### config.mk
export PLATFORM = ihp-sg13g2
export DESIGN_NAME = sweep_seq_flat
export DESIGN_NICKNAME = d
export VERILOG_FILES = /design/src/rtl/sweep_pkg.sv /design/src/rtl/sweep_seq_if.sv /design/src/rtl/sweep_minmax.sv /design/src/rtl/sweep_seq.sv /design/src/flat_wrapper.sv
export SDC_FILE = /design/constraint.sdc
export NUM_CORES = 1
export LEC_CHECK = 0
export ABC_CLOCK_PERIOD_IN_PS = 5500
export BUFFER_PORTS_ARGS = -buffer_cell sg13g2_buf_2
export CAP_MARGIN = 40
export CORE_MARGIN = 20
export CORE_UTILIZATION = 30
export DETAILED_ROUTE_END_ITERATION = 10
export PLACE_DENSITY = 0.57
export SYNTH_ARGS = -nofsm -noshare
export SYNTH_HDL_FRONTEND = slang
export SYNTH_SLANG_ARGS = --single-unit
### constraint.sdc
create_clock -name clk -period 5.5 [get_ports clk]
set_clock_uncertainty 0.1 [all_clocks]
set_input_delay 0.55 -clock clk [delete_from_list [all_inputs] [get_ports clk]]
set_output_delay 0.55 -clock clk [all_outputs]
set_load 0.02 [all_outputs]
### src/rtl/sweep_pkg.sv
// Shared types and default widths for the frequency-sweep sequencer.
package sweep_pkg;

   typedef enum logic [1:0] {
      ST_IDLE,
      ST_SETTLE,
      ST_MEAS,
      ST_OUT
   } state_t;

   localparam int DEF_FWORD_WIDTH = 32;
   localparam int DEF_ADC_WIDTH   = 12;
   localparam int DEF_CH_NUM      = 2;
   localparam int DEF_IDX_WIDTH   = 16;
   localparam int DEF_CNT_WIDTH   = 24;

endpackage

### src/rtl/sweep_seq_if.sv
// Per-point result stream from the sweep sequencer toward the SPI readout path.
interface sweep_seq_if #(
   parameter int IDX_WIDTH   = 16,
   parameter int FWORD_WIDTH = 32,
   parameter int AMP_WIDTH   = 24
);
   logic                   res_valid;
   logic                   res_ready;
   logic [IDX_WIDTH-1:0]   res_index;
   logic [FWORD_WIDTH-1:0] res_fword;
   logic [AMP_WIDTH-1:0]   res_amp;

   modport master (
      output res_valid, res_index, res_fword, res_amp,
      input  res_ready
   );

   modport slave (
      input  res_valid, res_index, res_fword, res_amp,
      output res_ready
   );
endinterface

### src/rtl/sweep_minmax.sv
// One ADC channel: running max/min over a measurement window and their difference.
module sweep_minmax #(
   parameter int ADC_WIDTH = 12
) (
   input  logic                 clk,
   input  logic                 rstn,
   input  logic                 clr,
   input  logic                 smp,
   input  logic [ADC_WIDTH-1:0] din,
   output logic [ADC_WIDTH-1:0] amp
);
   logic [ADC_WIDTH-1:0] max_q, min_q, max_n, min_n;

   // amp already includes the sample being strobed this cycle, so the final
   // sample of a window is reflected in the value captured on the same edge
   always_comb begin
      // NOTE: every comb output gets a default first so no path can infer a latch.
      max_n = max_q;
      min_n = min_q;
      if (smp) begin
         if (din > max_q) max_n = din;
         if (din < min_q) min_n = din;
      end
      amp = max_n - min_n;
   end

   always_ff @(posedge clk or negedge rstn) begin
      // NOTE: state updates use non-blocking assignments so all flops see pre-edge values.
      if (!rstn) begin
         max_q <= '0;
         min_q <= '1;
      end else if (clr) begin
         max_q <= '0;
         min_q <= '1;
      end else begin
         max_q <= max_n;
         min_q <= min_n;
      end
   end
endmodule

### src/rtl/sweep_seq.sv
// Frequency-sweep sequencer: steps the DDS word, settles, measures p-p amplitude per channel.
module sweep_seq import sweep_pkg::*; #(
   parameter int FWORD_WIDTH = DEF_FWORD_WIDTH,
   parameter int ADC_WIDTH   = DEF_ADC_WIDTH,
   parameter int CH_NUM      = DEF_CH_NUM,
   parameter int IDX_WIDTH   = DEF_IDX_WIDTH,
   parameter int CNT_WIDTH   = DEF_CNT_WIDTH
) (
   input  logic                        clk,
   input  logic                        rstn,
   input  logic                        param_wen,
   input  logic [FWORD_WIDTH-1:0]      f_start,
   input  logic [FWORD_WIDTH-1:0]      f_step,
   input  logic [IDX_WIDTH-1:0]        n_points,
   input  logic [CNT_WIDTH-1:0]        settle_cycles,
   input  logic [CNT_WIDTH-1:0]        meas_samples,
   input  logic                        start,
   input  logic                        abort,
   input  logic                        adc_valid,
   input  logic [CH_NUM*ADC_WIDTH-1:0] adc_data,
   output logic [FWORD_WIDTH-1:0]      fword,
   output logic                        fword_upd,
   output logic                        busy,
   output logic                        done,
   sweep_seq_if.master                 res_if
);
   state_t state, state_nxt;

   logic [FWORD_WIDTH-1:0]      f_start_q, f_step_q;
   logic [IDX_WIDTH-1:0]        n_q, index;
   logic [CNT_WIDTH-1:0]        settle_q, meas_q, cnt;
   logic [CNT_WIDTH-1:0]        settle_eff, meas_eff;
   logic [CH_NUM*ADC_WIDTH-1:0] amp_all;
   logic go_start, go_meas, smp, cap, adv, fin;

   // a zero setting still means one cycle / one sample
   assign settle_eff = (settle_q == '0) ? CNT_WIDTH'(1) : settle_q;
   assign meas_eff   = (meas_q == '0) ? CNT_WIDTH'(1) : meas_q;

   assign busy             = (state != ST_IDLE);
   assign res_if.res_valid = (state == ST_OUT);

   always_comb begin
      state_nxt = state;
      go_start  = 1'b0;
      go_meas   = 1'b0;
      smp       = 1'b0;
      cap       = 1'b0;
      adv       = 1'b0;
      fin       = 1'b0;
      case (state)
         ST_IDLE:
            if (start && n_q != '0) begin
               go_start  = 1'b1;
               state_nxt = ST_SETTLE;
            end
         ST_SETTLE:
            if (cnt == settle_eff - 1'b1) begin
               go_meas   = 1'b1;
               state_nxt = ST_MEAS;
            end
         ST_MEAS:
            if (adc_valid) begin
               smp = 1'b1;
               if (cnt == meas_eff - 1'b1) begin
                  cap       = 1'b1;
                  state_nxt = ST_OUT;
               end
            end
         ST_OUT:
            if (res_if.res_ready) begin
               if (index == n_q - 1'b1) begin
                  fin       = 1'b1;
                  state_nxt = ST_IDLE;
               end else begin
                  adv       = 1'b1;
                  state_nxt = ST_SETTLE;
               end
            end
         default: state_nxt = ST_IDLE;
      endcase
      // abort overrides every transition, including a same-cycle handshake
      if (abort) begin
         state_nxt = ST_IDLE;
         go_start  = 1'b0;
         go_meas   = 1'b0;
         smp       = 1'b0;
         cap       = 1'b0;
         adv       = 1'b0;
         fin       = 1'b0;
      end
   end

   always_ff @(posedge clk or negedge rstn) begin
      if (!rstn) state <= ST_IDLE;
      else       state <= state_nxt;
   end

   always_ff @(posedge clk or negedge rstn) begin
      // NOTE: config shadows and result registers are real control state, so they take reset.
      if (!rstn) begin
         f_start_q        <= '0;
         f_step_q         <= '0;
         n_q              <= '0;
         settle_q         <= '0;
         meas_q           <= '0;
         fword            <= '0;
         fword_upd        <= 1'b0;
         done             <= 1'b0;
         index            <= '0;
         cnt              <= '0;
         res_if.res_index <= '0;
         res_if.res_fword <= '0;
         res_if.res_amp   <= '0;
      end else begin
         fword_upd <= go_start | adv;
         done      <= fin;
         if (state == ST_IDLE && param_wen) begin
            f_start_q <= f_start;
            f_step_q  <= f_step;
            n_q       <= n_points;
            settle_q  <= settle_cycles;
            meas_q    <= meas_samples;
         end
         if (state == ST_SETTLE) cnt <= go_meas ? '0 : cnt + 1'b1;
         if (smp && !cap) cnt <= cnt + 1'b1;
         if (go_start) begin
            fword <= f_start_q;
            index <= '0;
            cnt   <= '0;
         end
         if (adv) begin
            fword <= fword + f_step_q;
            index <= index + 1'b1;
            cnt   <= '0;
         end
         if (cap) begin
            res_if.res_index <= index;
            res_if.res_fword <= fword;
            res_if.res_amp   <= amp_all;
         end
      end
   end

   for (genvar g = 0; g < CH_NUM; g++) begin : g_ch
      sweep_minmax #(.ADC_WIDTH(ADC_WIDTH)) u_minmax (
         .clk  (clk),
         .rstn (rstn),
         .clr  (go_meas),
         .smp  (smp),
         .din  (adc_data[g*ADC_WIDTH +: ADC_WIDTH]),
         .amp  (amp_all[g*ADC_WIDTH +: ADC_WIDTH])
      );
   end
endmodule

### src/flat_wrapper.sv
// flat-port wrapper written by rule: the top's interface ports become plain ports
module sweep_seq_flat import sweep_pkg::*;
#(
   parameter int FWORD_WIDTH = DEF_FWORD_WIDTH,
   parameter int ADC_WIDTH   = DEF_ADC_WIDTH,
   parameter int CH_NUM      = DEF_CH_NUM,
   parameter int IDX_WIDTH   = DEF_IDX_WIDTH,
   parameter int CNT_WIDTH   = DEF_CNT_WIDTH
)
  (clk, rstn, param_wen, f_start, f_step, n_points, settle_cycles, meas_samples, start, abort, adc_valid, adc_data, fword, fword_upd, busy, done, res_if_res_valid, res_if_res_index, res_if_res_fword, res_if_res_amp, res_if_res_ready);
  sweep_seq_if #(.IDX_WIDTH(IDX_WIDTH), .FWORD_WIDTH(FWORD_WIDTH), .AMP_WIDTH((2)*(12))) res_if_i ();
  input  logic clk;
  input  logic rstn;
  input  logic param_wen;
  input  logic [FWORD_WIDTH-1:0] f_start;
  input  logic [FWORD_WIDTH-1:0] f_step;
  input  logic [IDX_WIDTH-1:0] n_points;
  input  logic [CNT_WIDTH-1:0] settle_cycles;
  input  logic [CNT_WIDTH-1:0] meas_samples;
  input  logic start;
  input  logic abort;
  input  logic adc_valid;
  input  logic [CH_NUM*ADC_WIDTH-1:0] adc_data;
  output logic [FWORD_WIDTH-1:0] fword;
  output logic fword_upd;
  output logic busy;
  output logic done;
  output wire logic [$bits(res_if_i.res_valid)-1:0] res_if_res_valid;
  output wire logic [$bits(res_if_i.res_index)-1:0] res_if_res_index;
  output wire logic [$bits(res_if_i.res_fword)-1:0] res_if_res_fword;
  output wire logic [$bits(res_if_i.res_amp)-1:0] res_if_res_amp;
  input wire logic [$bits(res_if_i.res_ready)-1:0] res_if_res_ready;
  assign res_if_res_valid = res_if_i.res_valid;
  assign res_if_res_index = res_if_i.res_index;
  assign res_if_res_fword = res_if_i.res_fword;
  assign res_if_res_amp = res_if_i.res_amp;
  assign res_if_i.res_ready = res_if_res_ready;
  sweep_seq #(.FWORD_WIDTH(FWORD_WIDTH), .ADC_WIDTH(ADC_WIDTH), .CH_NUM(CH_NUM), .IDX_WIDTH(IDX_WIDTH), .CNT_WIDTH(CNT_WIDTH)) u_core (.clk(clk), .rstn(rstn), .param_wen(param_wen), .f_start(f_start), .f_step(f_step), .n_points(n_points), .settle_cycles(settle_cycles), .meas_samples(meas_samples), .start(start), .abort(abort), .adc_valid(adc_valid), .adc_data(adc_data), .fword(fword), .fword_upd(fword_upd), .busy(busy), .done(done), .res_if(res_if_i));
endmodule
* Yosys cells after proc, flatten, opt, wreduce, memory -nomap -nowiden
Index checks and enable logic that the tools add are counted.
Operators by class: add/subtract/negate cells 8, $lt $le $gt $ge 4, reductions and logical operators 12, equality and inequality tests 11, bitwise logic cells 1, mux-type cells 52
Operators with widths (count):
- $mux W24 | 7
- $mux W12 | 12
- $mux W32 | 2
- $eq A24 B24 Y1 | 2
- $logic_not A24 Y1 | 2
- $sub A24 B1 Y24 const B | 2
- $add A32 B32 Y32 | 1
- $mux W16 | 2
- $add A24 B1 Y24 const B | 1
- $gt A12 B12 Y1 | 2
- $lt A12 B12 Y1 | 2
- $sub A12 B12 Y12 | 2
- $mux W1 | 22
- $add A16 B1 Y16 const B | 1
- $eq A16 B16 Y1 | 1
- $reduce_bool A16 Y1 | 1
- $sub A16 B1 Y16 const B | 1
- $mux W2 | 6
- $ne A3 B2 Y1 const B | 4
- $pmux W2 S4 | 1
- $reduce_and A5 Y1 | 1
- $eq A2 B2 Y1 const B | 2
- $reduce_bool A2 Y1 | 2
- $reduce_bool A4 Y1 | 1
- other kinds (6) | 8
Word-level totals: bits in registers 324, bits of input ports 159

* Depth between registers and ports, before layout
Gate-level depths: netlist of run 1.
depth after elaboration 13, gate-level depth with buffers 29, mapped depth without buffers 20

* Modules after synthesis
From an unflattened synthesis of run 1, not the netlist that was laid out.
Second synthesis, totals: cells, all modules 2045, area total of the unflattened synthesis 34731.8 um^2
Modules (own cells, without submodules):
- sweep_seq | area each 26603.5 um^2, cells an instance 1461, seq. area each 13520.9 um^2, instances 1
- sweep_minmax | area each 4064.1 um^2, cells an instance 292, seq. area each 1175.7 um^2, instances 2

* Least setup slack after synthesis of run 1
Ideal clock, no wire load.
kind register -> register, start point reg u_core.n_q[0], end point reg u_core.cnt[23], required time 5.280 ns, stages on the path, launching flop included 30, setup slack 2.068 ns, buffers on the path 9, arrival 3.211 ns, cells stage by stage dfrbpq_1 > buf_4 > nor4_2 > nand4_1 > buf_4 > or4_1 > buf_2 > nor3_1 > mux2_1 > nand4_1 > nor2_1 > nor2_2 > buf_8 > nor2_1 > buf_4 > inv_8 > a221oi_1 > nor3_2 > and4_1 > buf_2 > and4_1 > buf_8 > and4_1 > buf_8 > and4_2 > and2_2 > buf_8 > nand4_1 > xor2_1 > nor2_2
Between the ends: word-level cells in the longest chain between the ends 7, elaborated cells between the ends (all ways) 14
RTL lines:
- start, declared | line sweep_seq.sv:30 | logic [IDX_WIDTH-1:0] n_q, index;
- start signal, assigned | line sweep_seq.sv:121 | n_q <= n_points;
- $sub A16 B1 Y16 or $reduce_bool A16 Y1 (tied branches) | line sweep_seq.sv:72, sweep_seq.sv:53
- $eq A16 B16 Y1 or $logic_and A1 B1 Y1 (tied branches) | line sweep_seq.sv:72, sweep_seq.sv:53
- $mux W1, on equally long branches | line sweep_seq.sv:72, sweep_seq.sv:53
- $mux W1, on equally long branches | line sweep_seq.sv:71, sweep_seq.sv:51
- $mux W1, on equally long branches | line sweep_seq.sv:51, sweep_seq.sv:83
- $mux W1 or $mux W24 (tied branches) | line sweep_seq.sv:83, sweep_seq.sv:127
- $reduce_bool A4 Y1 (no source line) or $mux W24 (tied branches)
- end signal, assigned | line sweep_seq.sv:125 | if (state == ST_SETTLE) cnt <= go_meas ? '0 : cnt + 1'b1;
- end signal, assigned | line sweep_seq.sv:126 | if (smp && !cap) cnt <= cnt + 1'b1;
- end, declared | line sweep_seq.sv:31 | logic [CNT_WIDTH-1:0] settle_q, meas_q, cnt;
Parallel ways exist; a longest one is shown, timed or not. A chain may end at the register's enable or synchronous reset.

* Worst setup path after layout of run 1
start point in abort, end point reg u_core.res_if.res_amp[11] (netlist name)
Between the ends: word-level cells in the longest chain between the ends 3, elaborated cells between the ends (all ways) 5
RTL lines:
- start, declared | line flat_wrapper.sv:21 | input logic abort;
- $mux W1 | line sweep_seq.sv:83 | if (abort) begin
- $mux W12 | line sweep_minmax.sv:20 | if (smp) begin
- $sub A12 B12 Y12 | line sweep_minmax.sv:24 | amp = max_n - min_n;
Parallel ways exist; a longest one is shown, timed or not.

==> results of run 1 <==
-- critical path: stages --
cell and delay [ns]:
buf_2 0.11, nand2b_1 0.17, nor2_1 0.36, buf_1 0.27, a221oi_1 0.26, buf_1 0.18, nor2_1 0.13, nor4_1 0.07
or4_1 0.21, a221oi_1 0.33, o21ai_1 0.15, or4_1 0.30, o21ai_1 0.25, a221oi_1 0.09, nor4_1 0.23, o21ai_1 0.17
a21oi_1 0.12, xnor2_1 0.11, o21ai_1 0.06
-- per-stage QoR --
step	hold WS, ns	cell area [um^2]	total power, uW
after detailed placement	0.176	37700	4530
after global placement	0.175	37700	4510
final	0.182	40300	6790
after floorplan	0.177	36900	4280
after global routing	0.196	40300	7030
after CTS	0.186	40300	6820
-- cell usage after synthesis, drive strengths merged (20+ instances only) --
master	number
buf	319
nor3	65
or2	33
nor4	38
nand2	151
nand4	31
nand3	68
nor2	206
inv	96
and2	42
a22oi	24
nor2b	54
xor2	68
xnor2	99
o21ai	208
dfrbpq	324
nand2b	57
mux2	212
a21o	36
a221oi	41
a21oi	128
nand3b	20
-- cell families after synthesis --
logic type,count (synthesis)
and+or+nand+nor,802
AOI/OAI and AO/OA,437
buffers and inverters,415
DFF,324
muxes,212
xor gates and xnor gates,167
-- worst paths after layout --
kind / to / slack (ns) / start / cells after the start
max in group asynchronous: u_core.fword[16] / 3.35 / rstn / 7
worst min register to register: u_core.res_if.res_amp[18] / 0.18 / u_core.res_if.res_amp[18] / 2
min in group asynchronous: u_core.g_ch[1].u_minmax.min_q[5] / 0.59 / rstn / 2
worst max register to register: u_core.cnt[23] / 1.49 / u_core.n_q[0] / 21
worst min-delay path: u_core.res_if.res_amp[18] / 0.18 / u_core.res_if.res_amp[18] / 2
worst max-delay path: u_core.res_if.res_amp[11] / 1.42 / abort / 19
-- flip-flops by register name (all words and copies together) (netlist names) --
| name | count |
|---|---|
| u_core.f_start_q | 32 |
| u_core.f_step_q | 32 |
| u_core.fword | 32 |
| u_core.res_if.res_fword | 32 |
| u_core.cnt | 24 |
| u_core.g_ch.u_minmax.max_q | 24 |
| u_core.g_ch.u_minmax.min_q | 24 |
| u_core.meas_q | 24 |
| u_core.res_if.res_amp | 24 |
| u_core.settle_q | 24 |
| u_core.index | 16 |
| u_core.n_q | 16 |
| u_core.res_if.res_index | 16 |
| u_core.state | 2 |
| u_core.done | 1 |
| u_core.fword_upd | 1 |
-- metal layers --
| metal | vias up | track usage (%) |
|---|---|---|
| Metal1 | 8493 | - |
| Metal2 | 7628 | 16.4 |
| Metal3 | 309 | 12.0 |
| Metal4 | 10 | 0.00273 |
| Metal5 | - | 0 |
-- power by group --
part           internal (uW)  switching [uW]
clock                   1510             766
combinational            408             471
sequential              3430             208
total                   5340            1440
-- area by class of cell --
cell class / count / area share (%)
Clock buffer: 57 / 6.42
Multi-Input combinational cell: 1618 / 44.0
Sequential cell: 324 / 39.4
Inverter: 96 / 1.33
Clock inverter: 1 / 0.0270
Timing Repair Buffer: 423 / 8.83
==> summary.txt, run 1 <==
Outcome
  – Status: completed

Yosys
  – Synth Area per Inst: 15.7 um^2
  – Main combinational cell family by area after synthesis: simple AND/OR/NAND/NOR gates
  – Compound-cell area share of the yosys netlist: 11.8%
  – Library cells used by synthesis: 37
  – Syn Inst Count: 2357
  – Xor and xnor area share after synthesis: 6.57%
  – Simple-gate share of the synthesized area: 19.2%
  – Yosys reg bits: 324
  – Syn Nets: 2516
  – Syn. warnings: 1
  – Mux contribution to synthesized area: 10.4%
  – Top_reg_cell synth: dfrbpq_1
  – Sequential area share after synthesis: 43.0%
  – Top post-synthesis cells by area: dfrbpq_1 43%, mux2_1 10%, o21ai_1 5.1%
  – Top-area cell type share of the netlist area: 43.0%
  – Cell taking the most area after synthesis: dfrbpq_1
  – Syn Std Cell Area: 36900 um^2

Detailed routing
  – DR pass1 iterations: 5
  – Routed length on Metal3: 40500 um
  – Iter 0 DRT Violations: 791
  – DR vias: 16.4k
  – Drt wl/cell: 33.4 um
  – Vias per inst: 6.53
  – DRT Metal2 WL: 42200 um
  – Routed WL: 84000 um
  – Antenna-violating nets left: 0
  – Max layer used: Metal5
  – Routed wl Metal4: 1310 um
  – Residual DRC count: 0

Run
  – Max Cap Violations: 0

Hold path
  – Worst hold path type: flip-flop to flip-flop

Layout
  – Storage element area: 15900 um^2
  – Final Non-Filler Cells: 2519
  – P&R area growth vs syn: 9.18%
  – Leading cell type in the layout, fill and taps excluded: dfrbpq_1
  – Filler instances: 7866
  – Layout Utilization: 33.1%
  – Most frequent cells in the layout: 324 x dfrbpq_1, 268 x buf_2, 212 x mux2_1
  – Share of cells above drive strength 1: 13.5%
  – Multi-input combinational cell area: 17700 um^2
  – Antenna Cells: 0
  – Nets: 2672

Global routing
  – First-pass GRT wire length: 126000 um
  – Number of antenna violations at the first check in global routing: 2
  – Vias in the first global route: 16.8k
  – GRT overflow: 0
  – Total GRT Usage: 7.00%
  – Largest net degree at the start of global routing: 9

Clocking
  – CTS sink count: 324
  – Clk buf depth: 3
  – Clk Latency, worst-skew pair: 0.29 ns
  – Clock slew at reported path FFs: 0.03 ns
  – H-Tree Depth: 3
  – Post-CTS setup buffer count: 0
  – CTS resizes: 0
  – Num CTS Buffers: 50
  – CTS tree: built
  – Clk root buf: buf_16
  – Hold Buf Count CTS: 0

Place
  – Post-DP HPWL: 67800 um
  – GP Congestion: 0.555
  – Placed insts: 2461
  – I/O Buffers: 266
  – Post-place setup slack: 1.06 ns

Power and ir drop
  – Leak: 5.33 uW
  – Pwr Density: 169 nW/um^2
  – Max VDD drop: 2.92 mV

STA
  – Final setup fails: 0
  – Max-slew headroom: 75.0%
  – Max-slew violation count: 0
  – Max-fanout violation count: 0
  – PnR worst setup slack: 1.42 ns
  – Final hold vios: 0
  – Final period utilization: 74.1%
  – Fmax: 0.245 GHz
  – Setup TNS: 0 ns
  – Worst Tran Pin Value: 0.626 ns
  – Fin crit period: 4.08 ns
  – RSZ-0062 raised after global routing: no

Worst setup path
  – Startpoint Class: input port
  – Critical path arrival: 4.15 ns
  – WS Path Type: input port to flip-flop
  – Crit end category: flip-flop
  – Worst EP required: 5.57 ns
  – CP max FO: 8

Die
  – Area of the die: 153000 um^2
  – FP Rows: 92
  – Tap cells: 0
  – Ports: 267
  – Floorplan core area: 122000 um^2
  – Die width: 391 um
  – Die height: 391 um
  – Initial Utilization: 30.3%
Note: power is estimated with default switching activity, not from simulation.
==> run 2: changes to the inputs <==
- ABC_CLOCK_PERIOD_IN_PS: 5500 -> 3750
- PLACE_DENSITY: 0.57 -> 0.58
- clock period: 5.5 -> 3.75 ns (I/O delays scaled with it)
==> summary.txt, run 2 (synthesis results as in run 1) <==
STA
  – Fmax: 0.288 GHz
  – RSZ-0062 raised after global routing: no
  – Fin crit period: 3.47 ns
  – Final hold vios: 0 (unchanged)
  – Worst Tran Pin Value: 0.454 ns (-0.172 ns)
  – Max-fanout violation count: 0 (unchanged)
  – Final setup fails: 0 (unchanged)
  – Max-slew violation count: 0 (unchanged)
  – Setup TNS: 0 ns (unchanged)
  – Final period utilization: 92.6%
  – Max-slew headroom: 81.9% (+6.9 points)

Clocking
  – CTS sink count: 324 (unchanged)
  – CTS tree: built
  – Clock slew at reported path FFs: 0.03 ns (about the same)
  – H-Tree Depth: 3 (unchanged)
  – Clk Latency, worst-skew pair: 0.29 ns (about the same)
  – Hold Buf Count CTS: 0 (unchanged)
  – Clk root buf: buf_16
  – Clk buf depth: 3 (unchanged)
  – Num CTS Buffers: 50 (unchanged)

Worst setup path
  – CP max FO: 6 (-2)
  – Worst reg2reg path depth: 20 (-4.8%)
  – Startpoint Class: flip-flop
  – R2R Path Start: u_core.meas_q[6]
  – Worst EP required: 3.82 ns (-1.75 ns)
  – Register-to-register setup slack: 0.28 ns (-1.21 ns)
  – Worst reg2reg endpoint: u_core.cnt[23]
  – Crit end category: flip-flop
  – WS Path Type: flip-flop to flip-flop
  – Critical path arrival: 3.54 ns (-0.61 ns)

Global routing
  – Largest net degree at the start of global routing: 9 (unchanged)
  – Vias in the first global route: 17.1k (+1.9%)
  – Number of antenna violations at the first check in global routing: 3 (+1)
  – First-pass GRT wire length: 128000 um (+1.4%)
  – Total GRT Usage: 7.13% (+0.12 points)
  – GRT overflow: 0 (unchanged)

Detailed routing
  – Drt wl/cell: 33.4 um (about the same)
  – Iter 0 DRT Violations: 868 (+9.7%)
  – Residual DRC count: 0 (unchanged)
  – Routed length on Metal3: 40800 um (+0.69%)
  – DR vias: 16.9k (+2.7%)
  – Vias per inst: 6.57 (+0.65%)
  – Routed wl Metal4: 2250 um (+72%)
  – Routed WL: 85700 um (+2.0%)
  – DRT Metal2 WL: 42700 um (+1.2%)
  – Antenna-violating nets left: 0 (unchanged)
  – DR pass1 iterations: 5 (unchanged)

Die
  – Tap cells: 0 (unchanged)
  – Die height: 391 um (unchanged)
  – Die width: 391 um (unchanged)
  – Ports: 267 (unchanged)
  – FP Rows: 92 (unchanged)
  – Floorplan core area: 122000 um^2 (unchanged)
  – Initial Utilization: 30.3% (unchanged)
  – Area of the die: 153000 um^2 (unchanged)

Place
  – Placed insts: 2503 (+1.7%)
  – I/O Buffers: 266 (unchanged)
  – GP Congestion: 0.559 (+0.72%)
  – Post-DP HPWL: 68800 um (+1.3%)

Layout
  – Storage element area: 15900 um^2 (unchanged)
  – P&R area growth vs syn: 10.3%
  – Nets: 2722 (+1.9%)
  – Leading cell type in the layout, fill and taps excluded: dfrbpq_1
  – Final Non-Filler Cells: 2569 (+2.0%)
  – Most frequent cells in the layout: 324 x dfrbpq_1, 277 x buf_2, 212 x mux2_1
  – Antenna Cells: 0 (unchanged)
  – Filler instances: 7837 (-0.37%)
  – Layout Utilization: 33.4% (+0.35 points)
  – Share of cells above drive strength 1: 13.8% (+0.24 points)
  – Multi-input combinational cell area: 17700 um^2 (about the same)

Outcome
  – Status: completed

Hold path
  – Worst hold path type: input port to flip-flop
  – Worst Hold Path EP: u_core.f_start_q[31]
  – Hold path cells: 2 (unchanged)
  – Hold_sp: f_start[31]

Power and ir drop
  – Clock power frac: 33.5% (about the same)
  – Pwr Density: 245 nW/um^2 (+45%)
  – Sequential share of power: 53.3% (-0.2 points)
  – Net Sw Frac: 21.2% (-0.036 points)
  – Leak: 5.32 uW (-0.27%)
  – Cell Int Power: 7850 uW (+47%)
  – Max VDD drop: 3.23 mV (+11%)
  – Combinational power share: 13.2% (+0.3 points)
  – P_sw: 2120 uW (+47%)

Run
  – Max Cap Violations: 0 (unchanged)
## run 2: cell count changes in the layout (fill, tap and decap cells not counted)
cell	previous run	this run
buf_8	0	2
nor2_2	2	3
buf_4	0	1
nor2_1	204	203
buf_2	268	277
buf_1	155	193
## run 2: what timing repair did
action                     CTS  global route
setup endpoints to repair    0             5
setup buffers                0             8
resized for setup            0             2
## run 2: worst max path at each step
stage	slack, ns	start	depth (start not counted)	to
after global placement	0.14	abort	23	u_core.res_if.res_amp[11]
after detailed placement	0.11	abort	23	u_core.res_if.res_amp[11]
final	0.28	u_core.meas_q[6]	20	u_core.cnt[23]
after CTS	0.18	u_core.n_q[0]	21	u_core.cnt[23]
after global routing	0.006	u_core.state[0]	22	u_core.res_if.res_amp[11]
after floorplan	0.32	u_core.n_q[0]	29	u_core.cnt[23]
## run 2: metal layers
metal	vias to the layer above	GRT usage, %	part of all wire, %
Metal1	8581	-	-
Metal3	383	12.2	48
Metal4	6	0.150	2.6
Metal2	7906	16.6	50
Metal5	-	0	0.036
## run 2: area by class of cell
class | count | share of cell area (%)
multi-input cells | 1618 | 43.5
flip-flops and latches | 324 | 39.0
repair buffers | 473 | 9.77
clock buffers | 57 | 6.35
inverters | 96 | 1.32
clock inverters | 1 | 0.0267
## run 2: per-stage QoR
stage / power [uW] / instance area [um^2] / hold slack (ns) / setup slack [ns]
floorplan: 6270 / 36900 / 0.177 / 0.318
finish: 9970 / 40700 / 0.174 / 0.279
detailed placement: 6650 / 38000 / 0.176 / 0.108
global route: 10300 / 40700 / 0.0964 / 0.00605
global placement: 6600 / 38000 / 0.173 / 0.140
CTS: 10000 / 40600 / 0.0927 / 0.177
## run 2: critical path: stages, from the launching register on
cell      delay (ns)
dfrbpq_1        0.24
nor4_2          0.23
nand4_1         0.16
buf_1           0.16
nor4_2          0.17
nor2_1          0.08
o21ai_1         0.16
a221oi_1        0.12
a21o_1          0.14
nand3_1         0.12
a221oi_1        0.10
buf_1           0.12
nor3_2          0.10
and4_1          0.21
and4_1          0.22
and4_1          0.23
and4_2          0.22
and2_2          0.13
nand4_1         0.14
xor2_1          0.13
nor2_2          0.05
## run 2: power groups by stage
stage / combinational, uW / sequential (uW) / clock, uW
6_report: 1310 / 5320 / 3340
5_1_grt: 1440 / 5360 / 3510
4_1_cts: 1310 / 5320 / 3380
3_5_place_dp: 1300 / 5350 / 0
3_3_place_gp: 1260 / 5340 / 0
2_1_floorplan: 1090 / 5180 / 0
==> run 3: changes to the inputs <==
- CTS_CLUSTER_SIZE: unset -> 7
- RECOVER_POWER: unset -> 25
==> summary.txt, run 3 (synthesis results as in run 1) <==
Outcome
  – Status: completed

Die
  – Area of the die: 153000 um^2 (unchanged)
  – Die height: 391 um (unchanged)
  – FP Rows: 92 (unchanged)
  – Floorplan core area: 122000 um^2 (unchanged)
  – Die width: 391 um (unchanged)
  – Initial Utilization: 30.3% (unchanged)
  – Tap cells: 0 (unchanged)
  – Ports: 267 (unchanged)

Power and ir drop
  – Combinational power share: 13.1% (about the same)
  – Leak: 5.32 uW (about the same)
  – Pwr Density: 247 nW/um^2 (+0.75%)
  – Clock power frac: 33.9% (+0.4 points)
  – Cell Int Power: 7890 uW (+0.46%)
  – Sequential share of power: 53.0% (-0.3 points)
  – Max VDD drop: 3.16 mV (-2.1%)
  – Net Sw Frac: 21.3% (+0.036 points)
  – P_sw: 2130 uW (+0.68%)
  – Tot Pwr: 10000 uW (+0.51%)

Layout
  – Share of cells above drive strength 1: 11.6% (-2.1 points)
  – Leading cell type in the layout, fill and taps excluded: dfrbpq_1
  – Storage element area: 15900 um^2 (unchanged)
  – Filler instances: 7851 (+0.18%)
  – Multi-input combinational cell area: 17700 um^2 (unchanged)
  – P&R area growth vs syn: 10.1%
  – Antenna Cells: 0 (unchanged)
  – Most frequent cells in the layout: 324 x dfrbpq_1, 246 x buf_1, 224 x buf_2
  – Nets: 2726 (+0.15%)
  – Layout Utilization: 33.3% (-0.082 points)

Clocking
  – Num CTS Buffers: 56 (+12%)
  – Clk Latency, worst-skew pair: 0.29 ns (about the same)
  – Clock slew at reported path FFs: 0.03 ns (about the same)
  – CTS sink count: 324 (unchanged)
  – Clk root buf: buf_16
  – Clk buf depth: 3 (unchanged)
  – H-Tree Depth: 3 (unchanged)
  – CTS tree: built
  – Hold Buf Count CTS: 0 (unchanged)

Worst setup path
  – WS Path Type: flip-flop to flip-flop
  – Worst EP required: 3.81 ns (about the same)
  – CP peak stage delay: 0.26 ns (+0.02 ns)
  – CP max FO: 8 (+2)
  – CP max-delay cell: or4_1
  – CP Cell Sequence: nor4_2 > nand4_1 > or4_1 > nor3_1 > mux2_1 > nand4_1 > nor2_1 > nor2_2 > nor2_2 > inv_8 > a221oi_1 > buf_1 > nor3_2 > and4_1 > and4_1 > and4_1 > and4_2 > and2_2 > nand4_1 > xor2_1 > nor2_2
  – Critical path arrival: 3.55 ns (about the same)
  – Startpoint Class: flip-flop
  – Crit end category: flip-flop

Detailed routing
  – Residual DRC count: 0 (unchanged)
  – Vias per inst: 6.55 (-0.28%)
  – Drt wl/cell: 33.4 um (about the same)
  – Routed wl Metal4: 1870 um (-17%)
  – Routed length on Metal3: 40800 um (+0.10%)
  – Iter 0 DRT Violations: 825 (-5.0%)
  – Routed WL: 85700 um (about the same)
  – DRT Metal2 WL: 42900 um (+0.67%)
  – DR pass1 iterations: 5 (unchanged)
  – Antenna-violating nets left: 0 (unchanged)
  – Max layer used: Metal5
  – DR vias: 16.8k (-0.36%)

Place
  – GP Congestion: 0.559 (unchanged)
  – Post-DP HPWL: 68800 um (unchanged)
  – I/O Buffers: 266 (unchanged)

STA
  – Final setup fails: 0 (unchanged)
  – Final hold vios: 0 (unchanged)
  – Worst Tran Pin Value: 0.455 ns (+0.00128 ns)
  – Setup TNS: 0 ns (unchanged)
  – RSZ-0062 raised after global routing: no
  – Fmax: 0.287 GHz (-0.46%)
  – Final period utilization: 93.0% (+0.43 points)
  – Max-slew headroom: 81.8% (about the same)
  – Max-slew violation count: 0 (unchanged)
  – Max-fanout violation count: 0 (unchanged)
  – Fin crit period: 3.49 ns (+0.0160 ns)

Global routing
  – Number of antenna violations at the first check in global routing: 3 (unchanged)
  – GRT overflow: 0 (unchanged)
  – First-pass GRT wire length: 128000 um (+0.20%)
  – Largest net degree at the start of global routing: 9 (unchanged)
  – Vias in the first global route: 17.2k (+0.041%)
  – Total GRT Usage: 7.13% (about the same)

Hold path
  – Worst hold path type: input port to flip-flop

Run
  – Max Cap Violations: 0 (unchanged)
==> run 3: cell type report <==
type                            instances  share of cell area, %
Clock buffer                           58                   6.48
Inverter                               96                   1.32
Multi-Input combinational cell       1618                   43.7
Sequential cell                       324                   39.1
Timing Repair Buffer                  471                   9.46
==> run 3: repair_timing <==
action / 4_1_cts / 5_1_grt
setup endpoints to repair: 0 / 5
endpoints found under the hold margin: 0 / 0
setup buffers: 0 / 6
resized for setup: 0 / 2
==> run 3: worst paths after layout <==
check | from | end | slack (ns) | depth (start not counted)
hold reg to reg | u_core.res_if.res_amp[18] | u_core.res_if.res_amp[18] | 0.18 | 2
setup / recovery | u_core.n_q[0] | u_core.cnt[23] | 0.26 | 21
min in group asynchronous | rstn | u_core.res_if.res_amp[9] | 0.65 | 2
hold / removal | f_start[25] | u_core.f_start_q[25] | 0.18 | 2
max in group asynchronous | rstn | u_core.f_start_q[7] | 1.76 | 6
setup reg to reg | u_core.n_q[0] | u_core.cnt[23] | 0.26 | 21
==> run 3: critical path, delay by kind of cell, from the launching register on <==
kind,cells,cell delay (ns)
flip-flops,1,0.22
buffers and inverters,2,0.18
AND/OR/NAND/NOR,16,2.48
multiplexers,1,0.21
AO/OA/AOI/OAI,1,0.04
XOR/XNOR,1,0.13
==> run 3: per-layer routing <==
layer	vias up	GRT usage (%)
Metal1	8580	-
Metal2	7912	16.5
Metal3	318	12.3
Metal4	6	0.115
Metal5	-	0
==> run 3: power by group through the flow <==
stage                     Combinational [uW]  Clock (uW)  Sequential [uW]
after floorplan                         1090           0             5180
after global placement                  1260           0             5340
after detailed placement                1300           0             5350
after CTS                               1310        3440             5320
after global routing                    1440        3570             5360
final                                   1310        3400             5320
==> run 3: through the flow <==
| step | setup slack [ns] | hold WS [ns] | std cells | area, um^2 |
|---|---|---|---|---|
| after floorplan | 0.318 | 0.177 | 2357 | 36900 |
| after global placement | 0.140 | 0.173 | 2503 | 38000 |
| after detailed placement | 0.108 | 0.176 | 2503 | 38000 |
| after CTS | 0.175 | 0.100 | 2561 | 40700 |
| after global routing | 0.00204 | 0.103 | 2567 | 40600 |
| final | 0.263 | 0.177 | 2567 | 40600 |
